[config.mk]
export PLATFORM = ihp-sg13g2
export DESIGN_NAME = stat_spill_readout_ctrl_flat
export DESIGN_NICKNAME = d
export VERILOG_FILES = /design/src/rtl/stat_spill_readout_ctrl_pkg.sv /design/src/rtl/stat_spill_readout_ctrl_if.sv /design/src/rtl/stat_spill_readout_ctrl_live_edge_det.sv /design/src/rtl/stat_spill_readout_ctrl.sv /design/src/flat_wrapper.sv
export SDC_FILE = /design/constraint.sdc
export NUM_CORES = 1
export LEC_CHECK = 0
export BUFFER_PORTS_ARGS = -buffer_cell sg13g2_buf_2
export CAP_MARGIN = 20
export CELL_PAD_IN_SITES_DETAIL_PLACEMENT = 0
export CELL_PAD_IN_SITES_GLOBAL_PLACEMENT = 2
export CORE_MARGIN = 22
export CORE_UTILIZATION = 43
export CTS_BUF_LIST = sg13g2_buf_4 sg13g2_buf_8
export DETAILED_ROUTE_END_ITERATION = 7
export MAX_ROUTING_LAYER = Metal4
export PLACE_DENSITY_LB_ADDON = 0.1
export SYNTH_ARGS = -nofsm -noshare
export SYNTH_HDL_FRONTEND = slang
export SYNTH_SLANG_ARGS = --single-unit
[constraint.sdc]
create_clock -name clk -period 3.4 [get_ports clk]
set_input_delay 0.17 -clock clk [delete_from_list [all_inputs] [get_ports clk]]
set_output_delay 0.17 -clock clk [all_outputs]
set_load 0.05 [all_outputs]
[src/rtl/stat_spill_readout_ctrl_pkg.sv]
// Shared types and constants for the spill-level stat readout controller.
package stat_spill_readout_ctrl_pkg;

  localparam int          STAT_W       = 32;
  localparam logic [7:0]  HDR_TAG_DEF  = 8'hA5;

  // Header word layout: {tag[31:24], 4'h0, ncnt[19:16], spill id[15:0]}
  localparam int HDR_TAG_LSB  = 24;
  localparam int HDR_NCNT_LSB = 16;
  localparam int HDR_ID_LSB   = 0;

  typedef enum logic [2:0] {IDLE, LIVE, SNAP, HDR, DATA} state_t;

  function automatic logic [STAT_W-1:0] make_hdr(input logic [7:0]  tag,
                                                 input logic [3:0]  ncnt,
                                                 input logic [15:0] id);
    logic [STAT_W-1:0] w;
    w                     = '0;
    w[HDR_TAG_LSB  +: 8]  = tag;
    w[HDR_NCNT_LSB +: 4]  = ncnt;
    w[HDR_ID_LSB   +: 16] = id;
    return w;
  endfunction

endpackage

[src/rtl/stat_spill_readout_ctrl_if.sv]
// Valid/ready readout stream carrying header + counter words of a spill record.
interface stat_spill_readout_ctrl_if;
  import stat_spill_readout_ctrl_pkg::*;

  logic [STAT_W-1:0] data;
  logic              valid;
  logic              ready;
  logic              last;

  modport master (output data, output valid, output last, input  ready);
  modport slave  (input  data, input  valid, input  last, output ready);
endinterface

[src/rtl/stat_spill_readout_ctrl_live_edge_det.sv]
// Registered edge detector for the spill live window. pre_live resets to 1 so
// a window already open at reset release is not taken as a spill start.
module live_edge_det (
  input  logic clk,
  input  logic rst_n,
  input  logic in_live,
  output logic rise,
  output logic fall
);
  logic pre_live;

  // Previous-cycle copy of the live level
  always_ff @(posedge clk or negedge rst_n) begin
    if (!rst_n) pre_live <= 1'b1;
    else        pre_live <= in_live;
  end

  assign rise = in_live & ~pre_live;
  assign fall = ~in_live & pre_live;
endmodule

[src/rtl/stat_spill_readout_ctrl.sv]
// Spill controller: waits for a live window to close, snapshots all counters,
// then streams header + NCNT counter words. A window that opens and closes
// while a record is still going out is dropped and flagged as overrun.
module stat_spill_readout_ctrl
  import stat_spill_readout_ctrl_pkg::*;
#(
  parameter int         NCNT    = 4,
  parameter logic [7:0] HDR_TAG = HDR_TAG_DEF
) (
  input  logic                     clk,
  input  logic                     rst_n,
  input  logic                     in_live,
  input  logic [NCNT*STAT_W-1:0]   cnt_in,
  stat_spill_readout_ctrl_if.master out,
  output logic [15:0]              spill_id,
  output logic                     busy,
  output logic                     overrun
);
  localparam int               IDX_W    = (NCNT > 1) ? $clog2(NCNT) : 1;
  localparam logic [IDX_W-1:0] IDX_LAST = IDX_W'(NCNT - 1);

  state_t                         state_q, state_d;
  logic [IDX_W-1:0]               idx_q;
  logic [NCNT-1:0][STAT_W-1:0]    lane_in;
  logic [NCNT-1:0][STAT_W-1:0]    snap_q;
  logic [15:0]                    spill_q;
  logic                           pend_q, pend_d;
  logic                           ovr_q;
  logic                           rise, fall;
  logic                           accept, rec_busy, rec_done, drop, resume_live;

  live_edge_det u_edge (
    .clk     (clk),
    .rst_n   (rst_n),
    .in_live (in_live),
    .rise    (rise),
    .fall    (fall)
  );

  // Unpack the flat counter bus into per-counter lanes
  for (genvar k = 0; k < NCNT; k++) begin : g_lane
    assign lane_in[k] = cnt_in[k*STAT_W +: STAT_W];
  end

  assign accept   = out.valid & out.ready;
  assign rec_busy = (state_q == SNAP) || (state_q == HDR) || (state_q == DATA);
  assign rec_done = (state_q == DATA) && accept && (idx_q == IDX_LAST);
  // While busy, pre_live can only be high after a rise seen during the record,
  // so a fall here always closes a window that has no snapshot of its own.
  assign drop     = rec_busy && fall && pend_q;
  // A window opened during the record and still open when the record ends
  assign resume_live = (pend_q & ~fall) | rise;

  // State register
  always_ff @(posedge clk or negedge rst_n) begin
    if (!rst_n) state_q <= IDLE;
    else        state_q <= state_d;
  end

  // Next-state and pending-live tracking
  always_comb begin
    state_d = state_q;
    pend_d  = pend_q;
    if (rec_busy && rise) pend_d = 1'b1;
    if (drop)             pend_d = 1'b0;
    case (state_q)
      IDLE: if (rise)   state_d = LIVE;
      LIVE: if (fall)   state_d = SNAP;
      SNAP:             state_d = HDR;
      HDR:  if (accept) state_d = DATA;
      DATA: if (rec_done) begin
        state_d = resume_live ? LIVE : IDLE;
        pend_d  = 1'b0;
      end
      default:          state_d = IDLE;
    endcase
  end

  // Stream outputs decoded from state; data held stable by the registers behind it
  always_comb begin
    out.valid = 1'b0;
    out.last  = 1'b0;
    out.data  = '0;
    case (state_q)
      HDR: begin
        out.valid = 1'b1;
        out.data  = make_hdr(HDR_TAG, 4'(NCNT), spill_q + 16'd1);
      end
      DATA: begin
        out.valid = 1'b1;
        out.data  = snap_q[idx_q];
        out.last  = (idx_q == IDX_LAST);
      end
      default: ;
    endcase
  end

  // Word index within the counter section
  always_ff @(posedge clk or negedge rst_n) begin
    if (!rst_n)                                   idx_q <= '0;
    else if (state_q == HDR && accept)            idx_q <= '0;
    else if (state_q == DATA && accept && !rec_done) idx_q <= idx_q + 1'b1;
  end

  // Snapshot bank, loaded once in SNAP and held for the whole record
  always_ff @(posedge clk or negedge rst_n) begin
    if (!rst_n)                 snap_q <= '0;
    else if (state_q == SNAP)   snap_q <= lane_in;
  end

  // Completed record id, pending live flag and sticky overrun
  always_ff @(posedge clk or negedge rst_n) begin
    if (!rst_n) begin
      spill_q <= '0;
      pend_q  <= 1'b0;
      ovr_q   <= 1'b0;
    end else begin
      pend_q <= pend_d;
      if (rec_done) spill_q <= spill_q + 16'd1;
      if (drop)     ovr_q   <= 1'b1;
    end
  end

  assign spill_id = spill_q;
  assign busy     = rec_busy;
  assign overrun  = ovr_q;
endmodule

[src/flat_wrapper.sv]
// flat-port wrapper written by rule: the top's interface ports become plain ports
module stat_spill_readout_ctrl_flat import stat_spill_readout_ctrl_pkg::*;
#(
  parameter int         NCNT    = 4,
  parameter logic [7:0] HDR_TAG = HDR_TAG_DEF
)
  (clk, rst_n, in_live, cnt_in, spill_id, busy, overrun, out_data, out_valid, out_last, out_ready);
  stat_spill_readout_ctrl_if out_i ();
  input  logic clk;
  input  logic rst_n;
  input  logic in_live;
  input  logic [NCNT*STAT_W-1:0] cnt_in;
  output logic [15:0] spill_id;
  output logic busy;
  output logic overrun;
  output wire logic [$bits(out_i.data)-1:0] out_data;
  output wire logic [$bits(out_i.valid)-1:0] out_valid;
  output wire logic [$bits(out_i.last)-1:0] out_last;
  input wire logic [$bits(out_i.ready)-1:0] out_ready;
  assign out_data = out_i.data;
  assign out_valid = out_i.valid;
  assign out_last = out_i.last;
  assign out_i.ready = out_ready;
  stat_spill_readout_ctrl #(.NCNT(NCNT), .HDR_TAG(HDR_TAG)) u_core (.clk(clk), .rst_n(rst_n), .in_live(in_live), .cnt_in(cnt_in), .out(out_i), .spill_id(spill_id), .busy(busy), .overrun(overrun));
endmodule
[ihp-sg13g2_excerpts/config.mk]
# Excerpt of ihp-sg13g2/config.mk
# A value set with ?= is a default, which the design's own settings replace.
export DONT_USE_CELLS += \
sg13g2_lgcp_1 \
sg13g2_sighold \
sg13g2_slgcp_1 \
sg13g2_dfrbp_2
export IO_PLACER_V ?= Metal2
export IO_PLACER_H ?= Metal3
export MIN_ROUTING_LAYER    ?= Metal2
export MAX_ROUTING_LAYER    ?= Metal5
[ihp-sg13g2_excerpts/tech.lef]
# Excerpt of ihp-sg13g2/lef/sg13g2_tech.lef
LAYER Metal2
  TYPE ROUTING ;
  DIRECTION VERTICAL ;
  PITCH 0.48 ;
  WIDTH 0.20 ;
END Metal2
LAYER Metal3
  TYPE ROUTING ;
  DIRECTION HORIZONTAL ;
  PITCH 0.42 ;
  WIDTH 0.20 ;
END Metal3
LAYER Metal4
  TYPE ROUTING ;
  DIRECTION VERTICAL ;
  PITCH 0.48 ;
  WIDTH 0.20 ;
END Metal4
LAYER Metal5
  TYPE ROUTING ;
  DIRECTION HORIZONTAL ;
  PITCH 0.42 ;
  WIDTH 0.20 ;
END Metal5
# Excerpt of ihp-sg13g2/lef/sg13g2_stdcell.lef
SITE CoreSite
  CLASS CORE ;
  SIZE 0.48 BY 3.78 ;
END CoreSite
[ihp-sg13g2_excerpts/setRC.tcl]
# Excerpt of ihp-sg13g2/setRC.tcl
# Resistance in kohm and capacitance in pF, per um of wire. Final timing uses extracted values instead.
set_layer_rc -layer Metal2 -resistance 2.53519E-03 -capacitance 1.69121E-04
set_layer_rc -layer Metal3 -resistance 1.54329E-03 -capacitance 1.82832E-04
set_layer_rc -layer Metal4 -resistance 6.31424E-04 -capacitance 1.66454E-04
set_layer_rc -layer Metal5 -resistance 6.84051E-04 -capacitance 8.57431E-05
set_wire_rc -signal -resistance 2.07259E-03 -capacitance 1.73072E-04
set_wire_rc -clock -resistance 2.48603E-03 -capacitance 1.44812E-04
[ihp-sg13g2_excerpts/cells.lib]
/* Parts of the Liberty data used for synthesis and timing (excerpt, values as in the source).
   Cells: for some kinds of gate, the type with the most instances after synthesis of the first run.
   It also covers part of the worst setup path after layout of the first run. Delay tables are given
   for some arcs of that path. Where several tables fit an arc's edges, the slowest sets its delay;
   tables that set no delay on this path are left out. The other tables are samples, cut to their
   first index points. Other cells, attributes and tables are omitted. */
/* ihp-sg13g2/lib/sg13g2_stdcell_typ_1p20V_25C.lib */
library (sg13g2_stdcell_typ_1p20V_25C) {
  delay_model : table_lookup;
  capacitive_load_unit (1,pf);
  leakage_power_unit : "1pW";
  time_unit : "1ns";
  voltage_unit : "1V";
  input_threshold_pct_fall : 50;
  input_threshold_pct_rise : 50;
  nom_temperature : 25;
  nom_voltage : 1.2;
  output_threshold_pct_fall : 50;
  output_threshold_pct_rise : 50;
  slew_lower_threshold_pct_fall : 20;
  slew_lower_threshold_pct_rise : 20;
  slew_upper_threshold_pct_fall : 80;
  slew_upper_threshold_pct_rise : 80;
  operating_conditions (sg13g2_stdcell_typ_1p20V_25C) {
    process : 1;
    temperature : 25;
    voltage : 1.2;
  }
  power_lut_template (POWER_7x7ds1) {
    variable_1 : input_transition_time;
    variable_2 : total_output_net_capacitance;
  }
  lu_table_template (TIMING_DELAY_7x7ds1) {
    variable_1 : input_net_transition;
    variable_2 : total_output_net_capacitance;
  }
  power_lut_template (passive_POWER_7x1ds1) {
    variable_1 : input_transition_time;
  }
  cell (sg13g2_a21o_1) {
    area : 12.7008;
    pin (X) {
      direction : "output";
      function : "((A1*A2)+B1)";
      max_capacitance : 0.3;
      timing () {
        related_pin : "A2";
        timing_sense : positive_unate;
        timing_type : combinational;
        when : "!B1";
        cell_fall (TIMING_DELAY_7x7ds1) {
          index_1 ("0.0186, 0.0966, 0.174, 0.3294, 0.6408, 1.263, 2.5074");
          index_2 ("0.001, 0.0234, 0.039, 0.0648, 0.108, 0.18, 0.3");
          values ( \
            "0.100553, 0.165033, 0.201213, 0.259171, 0.355489, 0.515701, 0.782203", \
            "0.131804, 0.196942, 0.23306, 0.291116, 0.387456, 0.548023, 0.814058", \
            "0.153553, 0.220067, 0.256482, 0.31468, 0.411171, 0.57123, 0.837844", \
            "0.18601, 0.25557, 0.292401, 0.350942, 0.447564, 0.607951, 0.87445", \
            "0.229472, 0.306266, 0.343796, 0.40263, 0.499519, 0.660145, 0.926723", \
            "0.282862, 0.371853, 0.412092, 0.472445, 0.56862, 0.728643, 0.996356", \
            "0.351107, 0.459021, 0.503041, 0.567354, 0.664991, 0.826321, 1.09324" \
          );
        }
      }
    }
    pin (A1) {
      direction : "input";
      capacitance : 0.00271758;
    }
    pin (A2) {
      direction : "input";
      capacitance : 0.00280734;
    }
    pin (B1) {
      direction : "input";
      capacitance : 0.00263163;
    }
  }
  cell (sg13g2_buf_2) {
    area : 9.072;
    cell_leakage_power : 181.545;
    pin (X) {
      direction : "output";
      function : "A";
      max_capacitance : 0.6;
      timing () {
        related_pin : "A";
        timing_sense : positive_unate;
        timing_type : combinational;
        cell_fall (TIMING_DELAY_7x7ds1) {
          index_1 ("0.0186, 0.0966, 0.174, 0.3294, 0.6408, 1.263, 2.5074");
          index_2 ("0.001, 0.0468, 0.078, 0.1296, 0.216, 0.36, 0.6");
          values ( \
            "0.0610477, 0.122568, 0.157706, 0.215185, 0.311077, 0.470558, 0.736255", \
            "0.0973287, 0.160149, 0.195372, 0.252816, 0.348678, 0.508213, 0.773823", \
            "0.121182, 0.185907, 0.221283, 0.278717, 0.374545, 0.533945, 0.799671", \
            "0.154834, 0.224317, 0.259635, 0.317004, 0.4127, 0.572011, 0.837483", \
            "0.200369, 0.278554, 0.314848, 0.371552, 0.466412, 0.625818, 0.890958", \
            "0.25536, 0.348347, 0.386094, 0.442896, 0.537948, 0.696205, 0.961124", \
            "0.323575, 0.436744, 0.478766, 0.539276, 0.635419, 0.794093, 1.05872" \
          );
        }
      }
    }
    pin (A) {
      direction : "input";
      capacitance : 0.00261926;
    }
  }
  cell (sg13g2_dfrbpq_1) {
    area : 48.9888;
    cell_leakage_power : 510.516;
    pin (Q) {
      direction : "output";
      function : "IQ";
      max_capacitance : 0.3;
      timing () {
        related_pin : "CLK";
        timing_sense : non_unate;
        timing_type : rising_edge;
        cell_rise (TIMING_DELAY_7x7ds1) {
          index_1 ("0.0186, 0.0966, 0.174, 0.3294, 0.6408, 1.263, 2.5074");
          index_2 ("0.001, 0.0234, 0.039, 0.0648, 0.108, 0.18, 0.3");
          values ( \
            "0.156312, 0.221556, 0.264872, 0.336742, 0.456284, 0.655461, 0.98727", \
            "0.193883, 0.259702, 0.303134, 0.374646, 0.494267, 0.693571, 1.02603", \
            "0.219552, 0.28525, 0.328671, 0.400172, 0.519756, 0.718981, 1.05283", \
            "0.258003, 0.323679, 0.367198, 0.438686, 0.558207, 0.75734, 1.0894", \
            "0.313349, 0.378983, 0.422406, 0.494019, 0.613563, 0.812697, 1.14462", \
            "0.389671, 0.455303, 0.498808, 0.570266, 0.689911, 0.889149, 1.22102", \
            "0.492522, 0.55849, 0.601935, 0.673454, 0.793027, 0.992345, 1.32417" \
          );
        }
      }
    }
    pin (CLK) {
      direction : "input";
      capacitance : 0.00276968;
      internal_power () {
        rise_power (passive_POWER_7x1ds1) {
          index_1 ("0.0186, 0.0966");
          values ( \
            "0.0110468, 0.0106605" \
          );
        }
      }
    }
    pin (D) {
      direction : "input";
      capacitance : 0.00141962;
    }
    pin (RESET_B) {
      direction : "input";
      capacitance : 0.00508666;
    }
    ff (IQ,IQN) {
      clear : "RESET_B'";
      clocked_on : "CLK";
      next_state : "D";
    }
  }
  cell (sg13g2_mux2_1) {
    area : 18.144;
    cell_leakage_power : 246.339;
    pin (X) {
      direction : "output";
      function : "(!S*A0)+(S*A1)";
      max_capacitance : 0.3;
      internal_power () {
        related_pin : "S";
        rise_power (POWER_7x7ds1) {
          index_1 ("0.0186, 0.0966");
          index_2 ("0.001, 0.0234, 0.039");
          values ( \
            "0.00907677, 0.00945737, 0.00948487", \
            "0.00898543, 0.00934673, 0.00940513" \
          );
        }
      }
    }
    pin (A0) {
      direction : "input";
      capacitance : 0.00278055;
    }
    pin (A1) {
      direction : "input";
      capacitance : 0.00288461;
    }
    pin (S) {
      direction : "input";
      capacitance : 0.00505031;
    }
  }
  cell (sg13g2_nand2_1) {
    area : 7.2576;
    cell_leakage_power : 81.2456;
    pin (Y) {
      direction : "output";
      function : "!(A*B)";
      max_capacitance : 0.3;
    }
    pin (A) {
      direction : "input";
      capacitance : 0.00288593;
    }
    pin (B) {
      direction : "input";
      capacitance : 0.00297812;
    }
  }
}
# == Yosys cells after proc, flatten, opt, wreduce, memory -nomap -nowiden ==
# Cells that the tools add are included.
# op_classes
bitwise_logic,8
n_eq_ne,9
order_cmp,1
n_reduce_logical,14
muxes,17
add_sub_neg,2
# op_table
op,count
binary-select mux 32 bit (select 2 bit),1
case mux 32 bit (2 select lines),1
2-to-1 mux 32 bit,1
adder 16 x 1 -> 16 bit (second input constant),1
case mux 3 bit (5 select lines),1
2-to-1 mux 3 bit,4
inequality test 2 x 1 -> 1 bit (second input constant),4
logical AND 1 bit,7
2-to-1 mux 1 bit,7
equality test 3 x 2 -> 1 bit (second input constant),2
AND 1 bit,4
2-to-1 mux 2 bit,2
AND reduction 4 bit,1
equality test 3 x 1 -> 1 bit (second input constant),1
equality test 3 bit (second input constant),1
zero test 3 bit,1
less-than comparator 2 x 3 -> 1 bit (second input constant),1
NOT 1 bit,3
adder 2 x 1 -> 2 bit (second input constant),1
equality test 2 bit (second input constant),1
logical OR 1 bit,2
nonzero test 2 bit,1
OR reduction 2 bit,1
zero test 1 bit,1
bitwise OR 1 bit,1
# totals
wordCells,61
input_bits,132
out_inout_bits,52
regBits,152

# == Depth between registers and ports, before layout ==
# Gate-level depths: netlist of the first run.
# logic_depth
depth_word,10
mapped_depth,7

# == Cells and area by module ==
# A second synthesis of the first run with hierarchy kept.
# hier_totals
cells_unflattened,524
area_unflattened_um2,13286.7
# by_module_without_submodules
module,seq_area_each_um2,n_inst,area_per_inst_um2,cells_per_inst
stat_spill_readout_ctrl,7397.3,1,13216.0,520
live_edge_det,49.0,1,70.8,4

# == Worst setup path before layout of the first run ==
# Ideal clock, no wire load.
# synth_path
kind,register -> output
startpoint,register u_core.spill_q[0] (netlist: u_core.spill_id[0])
endpoint,output port out_data[14]
t_arrival_ns,1.635
path_stages_with_launch,8
slack_ns,1.595
required_ns,3.230
cell_sequence,dfrbpq_1 > buf_16 > nand4_1 > buf_4 > nor4_2 > nand3_1 > xor2_1 > o21ai_1
# synth_via
elab_chain_cells,2
# synth_lines
item,line_no,rtl
start: declaration,stat_spill_readout_ctrl.sv:26,logic [15:0] spill_q;
start signal: assignment,stat_spill_readout_ctrl.sv:119,if (rec_done) spill_q <= spill_q + 16'd1;
adder 16 x 1 -> 16 bit,stat_spill_readout_ctrl.sv:87,"out.data = make_hdr(HDR_TAG, 4'(NCNT), spill_q + 16'd1);"
case mux 32 bit (2 select lines),stat_spill_readout_ctrl.sv:84,case (state_q)
end: declaration,flat_wrapper.sv:16,output wire logic [$bits(out_i.data)-1:0] out_data;
# No other way between the ends.

# == Worst setup path after layout of the first run ==
# layout_path
startpoint,register u_core.idx_q[0]
endpoint,output port out_data[31]
# layout_via
elab_chain_cells,3
# layout_lines
item,line_no,rtl
start: declaration,stat_spill_readout_ctrl.sv:23,logic [IDX_W-1:0] idx_q;
start signal: assignment,stat_spill_readout_ctrl.sv:102,else if (state_q == DATA && accept && !rec_done) idx_q <= idx_q + 1'b1;
binary-select mux 32 bit (select 2 bit),stat_spill_readout_ctrl.sv:91,out.data = snap_q[idx_q];
2-to-1 mux 32 bit (not written as such),stat_spill_readout_ctrl.sv:91,
case mux 32 bit (2 select lines),stat_spill_readout_ctrl.sv:84,
# No other way between the ends. The select of a mux whose other input is x is not followed.

# == The excerpt's cells in the synthesized netlist of the first run ==
# synth_cells_by_type
lib_cell,count,area_um2
dfrbpq_1,152,7446.3
mux2_1,129,2340.6
nand2_1,32,232.2
buf_2,23,208.7
a21o_1,5,63.5
types not in the excerpt (23),171,2692.5
all cells,512,12983.8

# == Cell delays on the worst setup path of the routed design of the first run ==
# Loads are pin plus wire capacitance. Wire resistance can move a delay away from a plain table lookup.
# layout_path_start
kind,register -> output
launch_clock_arrival_ns,0.3005
# layout_arcs
lib_cell,pins,edges,wire_delay_in_ns,in_slew_ns,output_load_pF,arc_delay_ns,out_arrival_ns
dfrbpq_1,CLK to Q,rise to rise,0.0000,0.0252,0.0846,0.3924,0.6928
buf_1,A to X,rise to rise,0.0001,0.3450,0.0649,0.3194,1.0124
buf_1,A to X,rise to rise,0.0018,0.2689,0.0952,0.3878,1.4021
mux4_1,S0 to X,rise to fall,0.0012,0.3901,0.0045,0.3201,1.7234
a21o_1,A2 to X,fall to fall,0.0000,0.0495,0.0040,0.1215,1.8450
buf_2,A to X,fall to fall,0.0000,0.0318,0.0541,0.1365,1.9815
# layout_capture
t_arrival_ns,1.9824
required_ns,3.2300
slack_ns,1.2476

==> flow_summary.yaml, run 1 <==
sta:
  slew_viol_final: 0
  post-route-period-util_pct: 63.3
  fmax_mhz: 465
  finalHoldViolCount: 0
  worst_slew_pin_slew_ps: 435
  skew_ps: 3.65
  period_needed_ps: 2150
  rsz0062_at_grt: "no"
  final.setup.tns_ps: 0
  drv_fanout: 1
  setup_violations: 0
  maxSlewHeadroom_pct: 82.6
worst_setup_path:
  path_class: "flip-flop to primary output"
  endpoint_kind: "primary output"
  arrival_ps: 1980
  reg2reg_depth: 7
  r2r_end: "u_core.snap_q[44]$_DFFE_PN0P_"
  timing.rr.start: "u_core.state_q[2]$_DFFE_PN0P_"
  cp_max_fo: 8
  required_ps: 3230
  start_kind: "flip-flop"
  reg2reg_setup_slack_ps: 1600
min_path:
  holdPathStages: 2
  hp-class: "input port to flip-flop"
  hold_end: "u_core.snap_q[53]$_DFFE_PN0P_"
  hp-start: "cnt_in[53]"
routing:
  dr.pass1.iters: 4
  vias: 4727
  drt_wl_total_um: 27800
  drc: 0
  routed_via_density: 6.06
  wl_metal4_um: 131
  drtAntennaViolNets: 0
  drt_iter0_drc: 194
  wl_metal2_um: 14700
  wire_per_inst_um: 35.7
  wl_metal3_um: 13000
floorplanning:
  chipHeight_um: 218
  die_w_um: 218
  die_area_um2: 47400
  coreArea_um2: 29500
  start_util_pct: 44.1
  taps: 0
  fp-row-count: 45
  io_pins: 184
final_layout:
  fillers: 1594
  finalNonFillerCells: 780
  area_growth_pct: 22.9
  insertedDiodeCount: 0
  drive_gt1_share_pct: 30.3
  fin_nets: 906
clocking:
  postCtsSetupRepairBufs: 0
  insertion_delay_ps: 300
  cts_buffer_depth: 3
  cts_tree: "built"
  ctsRootBufferMaster: "buf_8"
  clk_pin_slew_ps: 30
  htreeDepth: 5
  cts-buffers-inserted: 49
  clock_sinks: 152
yosys:
  synth_xor_area_share_pct: 3.47
  syn-num-nets: 644
  yosysUniqueCellTypes: 28
  synth_comb_area_leader: "multiplexers"
  synth_cells: 512
  ys_seq_area_share_pct: 57.4
  syn_area_per_cell_um2: 25.4
  yosys_warnings: 1
  syn_area_um2: 13000
  synthMuxAreaShare_pct: 27.4
  synth_compound_area_share_pct: 2.58
  yosys.area_share.simple_pct: 5.87
  ys_ff_latch: 152
placed_design:
  gp_congestion: 0.686
  hpwl_um: 22300
  placed_cells: 722
  port_buffers: 183
flow_run:
  drv_cap: 0
power_and_ir_drop:
  leakagePower_nw: 955
  max-vdd-ir-drop_mv: 6.97
  power_density_nw_per_um2: 463
global_route:
  overflow: 0
  grt.total_usage_pct: 10.9
  antenna_found_initial: 0
  grt_max_degree: 17
  grt_pass1_wl_um: 41700
  grt_pass1_vias: 5584
outcome:
  violations: "max-fanout violations"
  status: "finished, violations left"
[critical path: stages (launching register included)]
cell	delay, ps
dfrbpq_1	390
buf_1	320
buf_1	390
mux4_1	320
a21o_1	120
buf_2	140
[state kept, by name, indices dropped and copies added (netlist names)]
name / cells
u_core.u_edge.pre_live: 1
u_core.snap_q: 128
u_core.idx_q: 2
u_core.overrun: 1
u_core.state_q: 3
u_core.spill_id: 16
u_core.pend_q: 1
[worst max path at each step]
stage | slack [ps] | to | from | cells after the start
after floorplan | 1600 | out_data[14] | u_core.spill_id[0]$_DFFE_PN0P_ | 7
after global placement | 1550 | out_data[31] | u_core.idx_q[0]$_DFFE_PN0P_ | 5
after detailed placement | 1540 | out_data[2] | u_core.idx_q[0]$_DFFE_PN0P_ | 6
after CTS | 1200 | out_data[2] | u_core.idx_q[0]$_DFFE_PN0P_ | 6
after global routing | 1110 | out_data[2] | u_core.idx_q[0]$_DFFE_PN0P_ | 6
final | 1250 | out_data[31] | u_core.idx_q[0]$_DFFE_PN0P_ | 5
[stage by stage]
stage	instance area (um2)	hold WS [ps]	setup slack (ps)	total power, W	util [%]
2_1_floorplan	13000	221	1600	0.00533	-
3_3_place_gp	14700	291	1550	0.00578	50.0
3_5_place_dp	14700	295	1540	0.00582	50.0
4_1_cts	15900	0.897	1200	0.00744	54.1
5_1_grt	16000	25.4	1110	0.00771	54.1
6_report	16000	55.9	1250	0.00738	54.1
[layout make-up]
class	count	area (um2)	area share, %
inverter	8	43.5	0.273
sequential	152	7450	46.7
clock buffer	49	1160	7.25
timing repair buffer	250	2160	13.5
clock inverter	8	43.5	0.273
multi-input combinational	313	5110	32.0
[cells by family after synthesis]
family,after synthesis
and+or+nand+nor,87
DFF,152
xor gates and xnor gates,31
AOI/OAI and AO/OA,34
buffers and inverters,47
muxes,161
[synth_stat cells]
master,count,area share (%)
nand2_1,32,1.8
nand2_2,1,0.084
nor2_2,1,0.084
nand2b_1,6,0.42
buf_1,13,0.73
a21o_1,5,0.49
o21ai_1,22,1.5
nor2_1,8,0.45
xnor2_1,21,2.3
buf_4,1,0.11
xor2_1,10,1.1
a21oi_1,4,0.28
nand4_1,5,0.42
and3_1,2,0.20
nand3_1,11,0.77
a221oi_1,1,0.11
mux2_1,129,18
inv_1,8,0.34
buf_2,23,1.6
and2_1,14,0.98
a22oi_1,2,0.17
buf_8,1,0.18
nor3_1,2,0.14
buf_16,1,0.35
or2_1,3,0.21
dfrbpq_1,152,57
mux4_1,32,9.4
nor4_2,2,0.34
[report_power, final]
part	total (W)	switching [W]	internal, W
clock network	0.00161	0.000549	0.00106
logic	0.00193	0.000775	0.00115
registers	0.00384	0.000312	0.00353
total	0.00738	0.00164	0.00574
[layer usage]
metal | global-route usage, % | vias to the layer above | share of wire, %
Metal1 | - | 2527 | -
Metal2 | 18.9 | 2170 | 53
Metal3 | 13.2 | 30 | 47
Metal4 | 0.0651 | 0 | 0.47
Metal5 | - | - | 0
[placed cells by master, fill, tap and decap left out, drive strengths merged, types with 3 or more instances in the layout]
cell type / n
buf: 298
dfrbpq: 152
mux2: 129
nand2: 33
mux4: 32
o21ai: 22
xnor2: 21
inv: 16
and2: 14
nand3: 11
xor2: 10
nor2: 9
nand2b: 6
a21o: 5
nand4: 5
a21oi: 4
or2: 3
[timing repair]
| item | CTS | global route |
|---|---|---|
| endpoints found under the hold margin | 0 | 1 |
| resized for setup | 0 | 0 |
| hold buffers | 0 | 1 |
Note: power is estimated with default switching activity, not from simulation.
==> run 2: changes to the inputs <==
--- a/config.mk
+++ b/config.mk
@@ -5,12 +5,13 @@
 export SDC_FILE = /design/constraint.sdc
 export NUM_CORES = 1
 export LEC_CHECK = 0
+export ABC_AREA = 1
 export BUFFER_PORTS_ARGS = -buffer_cell sg13g2_buf_2
 export CAP_MARGIN = 20
 export CELL_PAD_IN_SITES_DETAIL_PLACEMENT = 0
 export CELL_PAD_IN_SITES_GLOBAL_PLACEMENT = 2
 export CORE_MARGIN = 22
-export CORE_UTILIZATION = 43
+export CORE_UTILIZATION = 34
 export CTS_BUF_LIST = sg13g2_buf_4 sg13g2_buf_8
 export DETAILED_ROUTE_END_ITERATION = 7
 export MAX_ROUTING_LAYER = Metal4
==> constraint.sdc (replaced) <==
create_clock -name clk -period 1.95 [get_ports clk]
set_input_delay 0.0975 -clock clk [delete_from_list [all_inputs] [get_ports clk]]
set_output_delay 0.0975 -clock clk [all_outputs]
set_load 0.05 [all_outputs]
==> run 2 against run 1 <==
Against the previous run: sequential cell count did not move; the flow still finishes with violations (max-fanout violations); sequential share of layout area is 6.2 points lower; final cell count up 37%; power grew 86%; largest power group unchanged; non-clock buffer count increased by 169; worst hold slack worse by 12 ps; die area up 20%; largest cell class unchanged.
==> flow_summary.yaml, run 2 <==
global_route:
  grt_pass1_wl_um: 49800
  antenna_found_initial: 0
  overflow: 0
  grt.total_usage_pct: 10.7
  grt_pass1_vias: 6944
  grt_max_degree: 17
routing:
  routed_via_density: 5.60
  drt_wl_total_um: 33200
  dr.pass1.iters: 4
  drc: 0
  wl_metal4_um: 297
  drtAntennaViolNets: 0
  wl_metal2_um: 17900
  wl_metal3_um: 14900
  wire_per_inst_um: 31.0
  vias: 5987
  drt_iter0_drc: 209
sta:
  post-route-period-util_pct: 94.6
  rsz0062_at_grt: "yes"
  worst_slew_pin_slew_ps: 383
  skew_ps: 6.99
  finalHoldViolCount: 0
  drv_fanout: 1
  period_needed_ps: 1850
  setup_violations: 0
  fin_ws_ps: 105
  fmax_mhz: 542
  slew_viol_final: 0
  final.setup.tns_ps: 0
  maxSlewHeadroom_pct: 84.7
clocking:
  cts-buffers-inserted: 49
  insertion_delay_ps: 310
  clock_sinks: 152
  cts_tree: "built"
  ctsRootBufferMaster: "buf_8"
  cts_buffer_depth: 3
  clk_pin_slew_ps: 30
  htreeDepth: 5
placed_design:
  gp_congestion: 0.688
  pre_cts_ws_ps: 126
  hpwl_um: 25700
  port_buffers: 183
final_layout:
  largest_reg_flops: 128
  fin_nets: 1195
  regMostFlops: "u_core.snap_q"
  final_cell_mix: "buf_2, dfrbpq_1, dlygate4sd3_1, mux2_1, buf_1"
  fin_util_pct: 49.2
  drive_gt1_share_pct: 25.0
  area_growth_pct: 43.4
  final_common_cell: "buf_2"
  insertedDiodeCount: 0
yosys:
  yosys.area_share.simple_pct: 9.25
  synth_area_leaders: "dfrbpq_1, mux2_1, a21oi_1"
  syn-num-nets: 764
  synth_ff_type: "dfrbpq_1"
  synth_compound_area_share_pct: 10.7
  ys_ff_latch: 152
  synth_common_cells: "dfrbpq_1, mux2_1, a21oi_1"
  synthMuxAreaShare_pct: 16.5
  syn_area_per_cell_um2: 20.3
  synth_cells: 632
  synth_comb_area_leader: "multiplexers"
  yosysTopAreaCellShare_pct: 58.1
  synth_xor_area_share_pct: 1.36
  syn_area_um2: 12800
  ys_seq_area_share_pct: 58.1
  yosys_warnings: 1
  yosysUniqueCellTypes: 24
  synthMostInstantiatedCell: "dfrbpq_1"
  synth_largest_area_cell: "dfrbpq_1"
floorplanning:
  taps: 0
  fp-row-count: 51
  io_pins: 184
  die_area_um2: 56800
  coreArea_um2: 37400
  start_util_pct: 34.3
  die_w_um: 238
  chipHeight_um: 238
worst_setup_path:
  start_kind: "flip-flop"
  path_class: "flip-flop to primary output"
  arrival_ps: 1750
  required_ps: 1850
  cp_max_fo: 3
  endpoint_kind: "primary output"
power_and_ir_drop:
  max-vdd-ir-drop_mv: 11.4
  leakagePower_nw: 1340
  power_density_nw_per_um2: 745
outcome:
  violations: "max-fanout violations"
  status: "finished, violations left"
min_path:
  hp-class: "input port to flip-flop"
flow_run:
  drv_cap: 0
==> run 2: path summary, 6_finish.rpt <==
check	startpoint	to	slack, ps	depth (start not counted)
max in group asynchronous	rst_n	u_core.snap_q[90]$_DFFE_PN0P_	1160	4
hold reg to reg	u_core.snap_q[61]$_DFFE_PN0P_	u_core.snap_q[61]$_DFFE_PN0P_	290	2
setup reg to reg	u_core.spill_id[2]$_DFFE_PN0P_	u_core.spill_id[12]$_DFFE_PN0P_	150	17
setup / recovery	u_core.spill_id[2]$_DFFE_PN0P_	out_data[12]	100	11
hold / removal	out_ready	u_core.idx_q[0]$_DFFE_PN0P_	40	3
min in group asynchronous	rst_n	u_core.snap_q[45]$_DFFE_PN0P_	220	2
==> run 2: critical path, stage by stage, from the launching register on <==
cell and delay [ps]:
dfrbpq_2 200, inv_4 30, nor3_2 120, nand4_1 170
nor3_2 130, nand4_1 120, buf_2 130, buf_8 80
buf_8 70, xnor2_1 100, o21ai_1 120, buf_4 160
==> run 2: report_power, final <==
| group | internal (W) | switching [W] |
|---|---|---|
| logic | 0.00195 | 0.00207 |
| clock network | 0.00185 | 0.000981 |
| registers | 0.00632 | 0.000536 |
==> run 2: through the flow <==
step	power [W]	area [um2]	std cells	hold WS, ps
floorplan	0.00951	12800	632	148
global placement	0.0107	14800	861	226
detailed placement	0.0107	14800	861	229
CTS	0.0138	18200	1055	40.3
global route	0.0144	18400	1069	48.7
finish	0.0137	18400	1069	44.1
==> run 2: area by class of cell <==
cell class / instances / area, um2
Clock inverter: 8 / 43.5
Fill cell: 2143 / 19000
Timing Repair Buffer: 419 / 4640
Inverter: 41 / 232
Multi-Input combinational cell: 400 / 4870
Clock buffer: 49 / 1160
Sequential cell: 152 / 7460
==> run 2: cell families after synthesis <==
family                 count (synthesis)
AO/OA/AOI/OAI                        132
XOR/XNOR                              12
buffers and inverters                 80
flip-flops                           152
multiplexers                         117
AND/OR/NAND/NOR                      139
==> run 2: what timing repair did <==
item,in CTS,in global routing
pin swaps,8,10
gates resized for setup,6,17
hold endpoints to repair,129,0
setup endpoints to repair,4,18
hold buffers,129,0
setup buffers,8,14
==> run 2: per-layer routing <==
metal,track usage (%),part of all wire [%],up-vias
Metal5,-,0,-
Metal4,0,0.90,0
Metal3,12.8,45,51
Metal2,18.7,54,2739
Metal1,-,-,3197
==> run 3: changes to the inputs <==
--- a/config.mk
+++ b/config.mk
@@ -18,4 +18,5 @@
 export PLACE_DENSITY_LB_ADDON = 0.1
 export SYNTH_ARGS = -nofsm -noshare
 export SYNTH_HDL_FRONTEND = slang
+export SYNTH_HIERARCHICAL = 1
 export SYNTH_SLANG_ARGS = --single-unit
==> run 3 against run 2 <==
Against the previous run: the flow still finishes with violations (max-fanout violations); critical endpoint is now out_data[14]; power is 0.61% higher; area after synthesis is 0.23% higher; core utilization is 0.26 points lower; final area is 0.52% lower; count of clock-buffer cells in the layout stayed put; sequential cell count stayed put.
==> flow_summary.yaml, run 3 <==
outcome:
  status: "finished, violations left"
  violations: "max-fanout violations"
yosys:
  ys_ff_latch: 152
  yosysTopAreaCellShare_pct: 57.9
  synth_cells: 633
  ys_seq_area_share_pct: 57.9
  syn-num-nets: 765
  yosysUniqueCellTypes: 25
  synth_ff_type: "dfrbpq_1"
  synth_common_cells: "dfrbpq_1, mux2_1, a21oi_1"
  synth_area_leaders: "dfrbpq_1, mux2_1, a21oi_1"
  synth_largest_area_cell: "dfrbpq_1"
  yosys_warnings: 5
  syn_area_per_cell_um2: 20.3
  syn_area_um2: 12900
  synthMostInstantiatedCell: "dfrbpq_1"
final_layout:
  insertedDiodeCount: 0
  fin_nets: 1190
  multi_input_area_um2: 4900
  regMostFlops: "u_core/snap_q"
  final_area_um2: 18300
  final_common_cell: "buf_2"
  drive_gt1_share_pct: 24.7
  largest_reg_flops: 128
  final_cell_mix: "buf_2, dfrbpq_1, dlygate4sd3_1, mux2_1, buf_1"
  fillers: 2126
  fin_util_pct: 49.0
  seqCellArea_um2: 7450
  area_growth_pct: 42.4
floorplanning:
  fp-row-count: 51
  die_w_um: 238
  io_pins: 184
  taps: 0
  chipHeight_um: 238
  start_util_pct: 34.4
  die_area_um2: 56900
  coreArea_um2: 37400
routing:
  wl_metal4_um: 318
  routed_via_density: 5.67
  wire_per_inst_um: 32.0
  drtAntennaViolNets: 0
  drt_wl_total_um: 34000
  vias: 6037
  wl_metal3_um: 16200
  dr.pass1.iters: 4
  drc: 0
  wl_metal2_um: 17500
  drt_iter0_drc: 210
sta:
  rsz0062_at_grt: "yes"
  maxSlewHeadroom_pct: 88.6
  skew_ps: 6.21
  worst_slew_pin_slew_ps: 285
  post-route-period-util_pct: 94.2
  fin_ws_ps: 113
  drv_fanout: 1
  period_needed_ps: 1840
  finalHoldViolCount: 0
  fmax_mhz: 544
  setup_violations: 0
  slew_viol_final: 0
  final.setup.tns_ps: 0
worst_setup_path:
  start_kind: "flip-flop"
  path_delay_family: "simple AND/OR/NAND/NOR gates"
  endpoint_kind: "primary output"
  path_class: "flip-flop to primary output"
  cpPeakStageDelay_ps: 200
  crit_top_cell: "nor3_2"
  cp_max_fo: 4
  worstPathCellList: "nand2_2 -> nor3_2 -> nand4_1 -> nor3_2 -> nand4_1 -> buf_1 -> nor3_2 -> xnor2_1 -> o21ai_1 -> buf_4"
  critPathBufInv: 2
  required_ps: 1850
  arrival_ps: 1740
  crit_slowest_cell: "dfrbpq_2"
placed_design:
  port_buffers: 183
  place_area_um2: 14900
  hpwl_um: 26500
  gp_congestion: 0.683
  pre_cts_ws_ps: 230
clocking:
  clock_sinks: 152
  clk_pin_slew_ps: 20
  cts-buffers-inserted: 49
  ctsRootBufferMaster: "buf_8"
  insertion_delay_ps: 300
  cts_buffer_depth: 3
  htreeDepth: 5
  cts_tree: "built"
power_and_ir_drop:
  power_density_nw_per_um2: 754
  max-vdd-ir-drop_mv: 11.4
  leakagePower_nw: 1340
  total_power_w: 0.0138
global_route:
  overflow: 0
  grt.busiest_layer: "Metal2"
  grt_pass1_vias: 6866
  grt_max_degree: 17
  grtUsagemetal2_pct: 18.6
  grt.metal4_usage_pct: 0.0687
  antenna_found_initial: 0
  gr-usage-metal3_pct: 13.7
  grt.total_usage_pct: 11.1
  grt_pass1_wl_um: 51200
min_path:
  hp-class: "input port to flip-flop"
flow_run:
  drv_cap: 0
[run 3: layout make-up]
type | instances | share of cell area, %
Sequential cell | 152 | 40.7
Inverter | 41 | 1.26
Clock inverter | 8 | 0.238
Clock buffer | 49 | 6.32
Timing Repair Buffer | 413 | 24.7
Multi-Input combinational cell | 401 | 26.7
[run 3: logic make-up after synthesis]
| kind of cell | after synthesis | share of synthesized area (%) |
|---|---|---|
| AO/OA/AOI/OAI | 126 | 10.2 |
| XOR/XNOR | 12 | 1.35 |
| buffers and inverters | 80 | 4.06 |
| flip-flops | 152 | 57.9 |
| multiplexers | 120 | 16.9 |
| AND/OR/NAND/NOR | 143 | 9.55 |
[run 3: timing repair]
action	in CTS	in global routing
pin swaps	2	7
setup buffers	3	10
endpoints found under the setup margin	3	18
hold buffers	124	2
gates resized for setup	2	15
hold endpoints to repair	124	2
[run 3: worst paths after layout]
kind                                                 from                              end  slack [ps]  cells after the start
max                        u_core/spill_id[1]$_DFFE_PN0P_                     out_data[14]         110                     10
min                                            cnt_in[67]    u_core/snap_q[67]$_DFFE_PN0P_          20                      2
max reg2reg                u_core/spill_id[1]$_DFFE_PN0P_  u_core/spill_id[14]$_DFFE_PN0P_         500                     10
min reg2reg                       u_core/pend_q$_DFF_PN0_          u_core/pend_q$_DFF_PN0_         290                      2
max in group asynchronous                           rst_n    u_core/snap_q[62]$_DFFE_PN0P_        1220                      4
min in group asynchronous                           rst_n   u_core/snap_q[108]$_DFFE_PN0P_          60                      1
[run 3: metal layers]
metal	up-vias	share of wire [%]
Metal1	3177	-
Metal3	62	48
Metal4	0	0.93
Metal5	-	0
Metal2	2798	51
[run 3: metrics by stage]
step | hold WS (ps) | std cells
final | 17.6 | 1064
after floorplan | 148 | 633
after detailed placement | 242 | 868
after global routing | 1.46 | 1064
after CTS | 0.00211 | 1052
after global placement | 233 | 868
[run 3: report_power, final]
group / internal (W) / switching [W]
registers: 0.00632 / 0.000553
logic: 0.00195 / 0.00214
clock network: 0.00185 / 0.000972
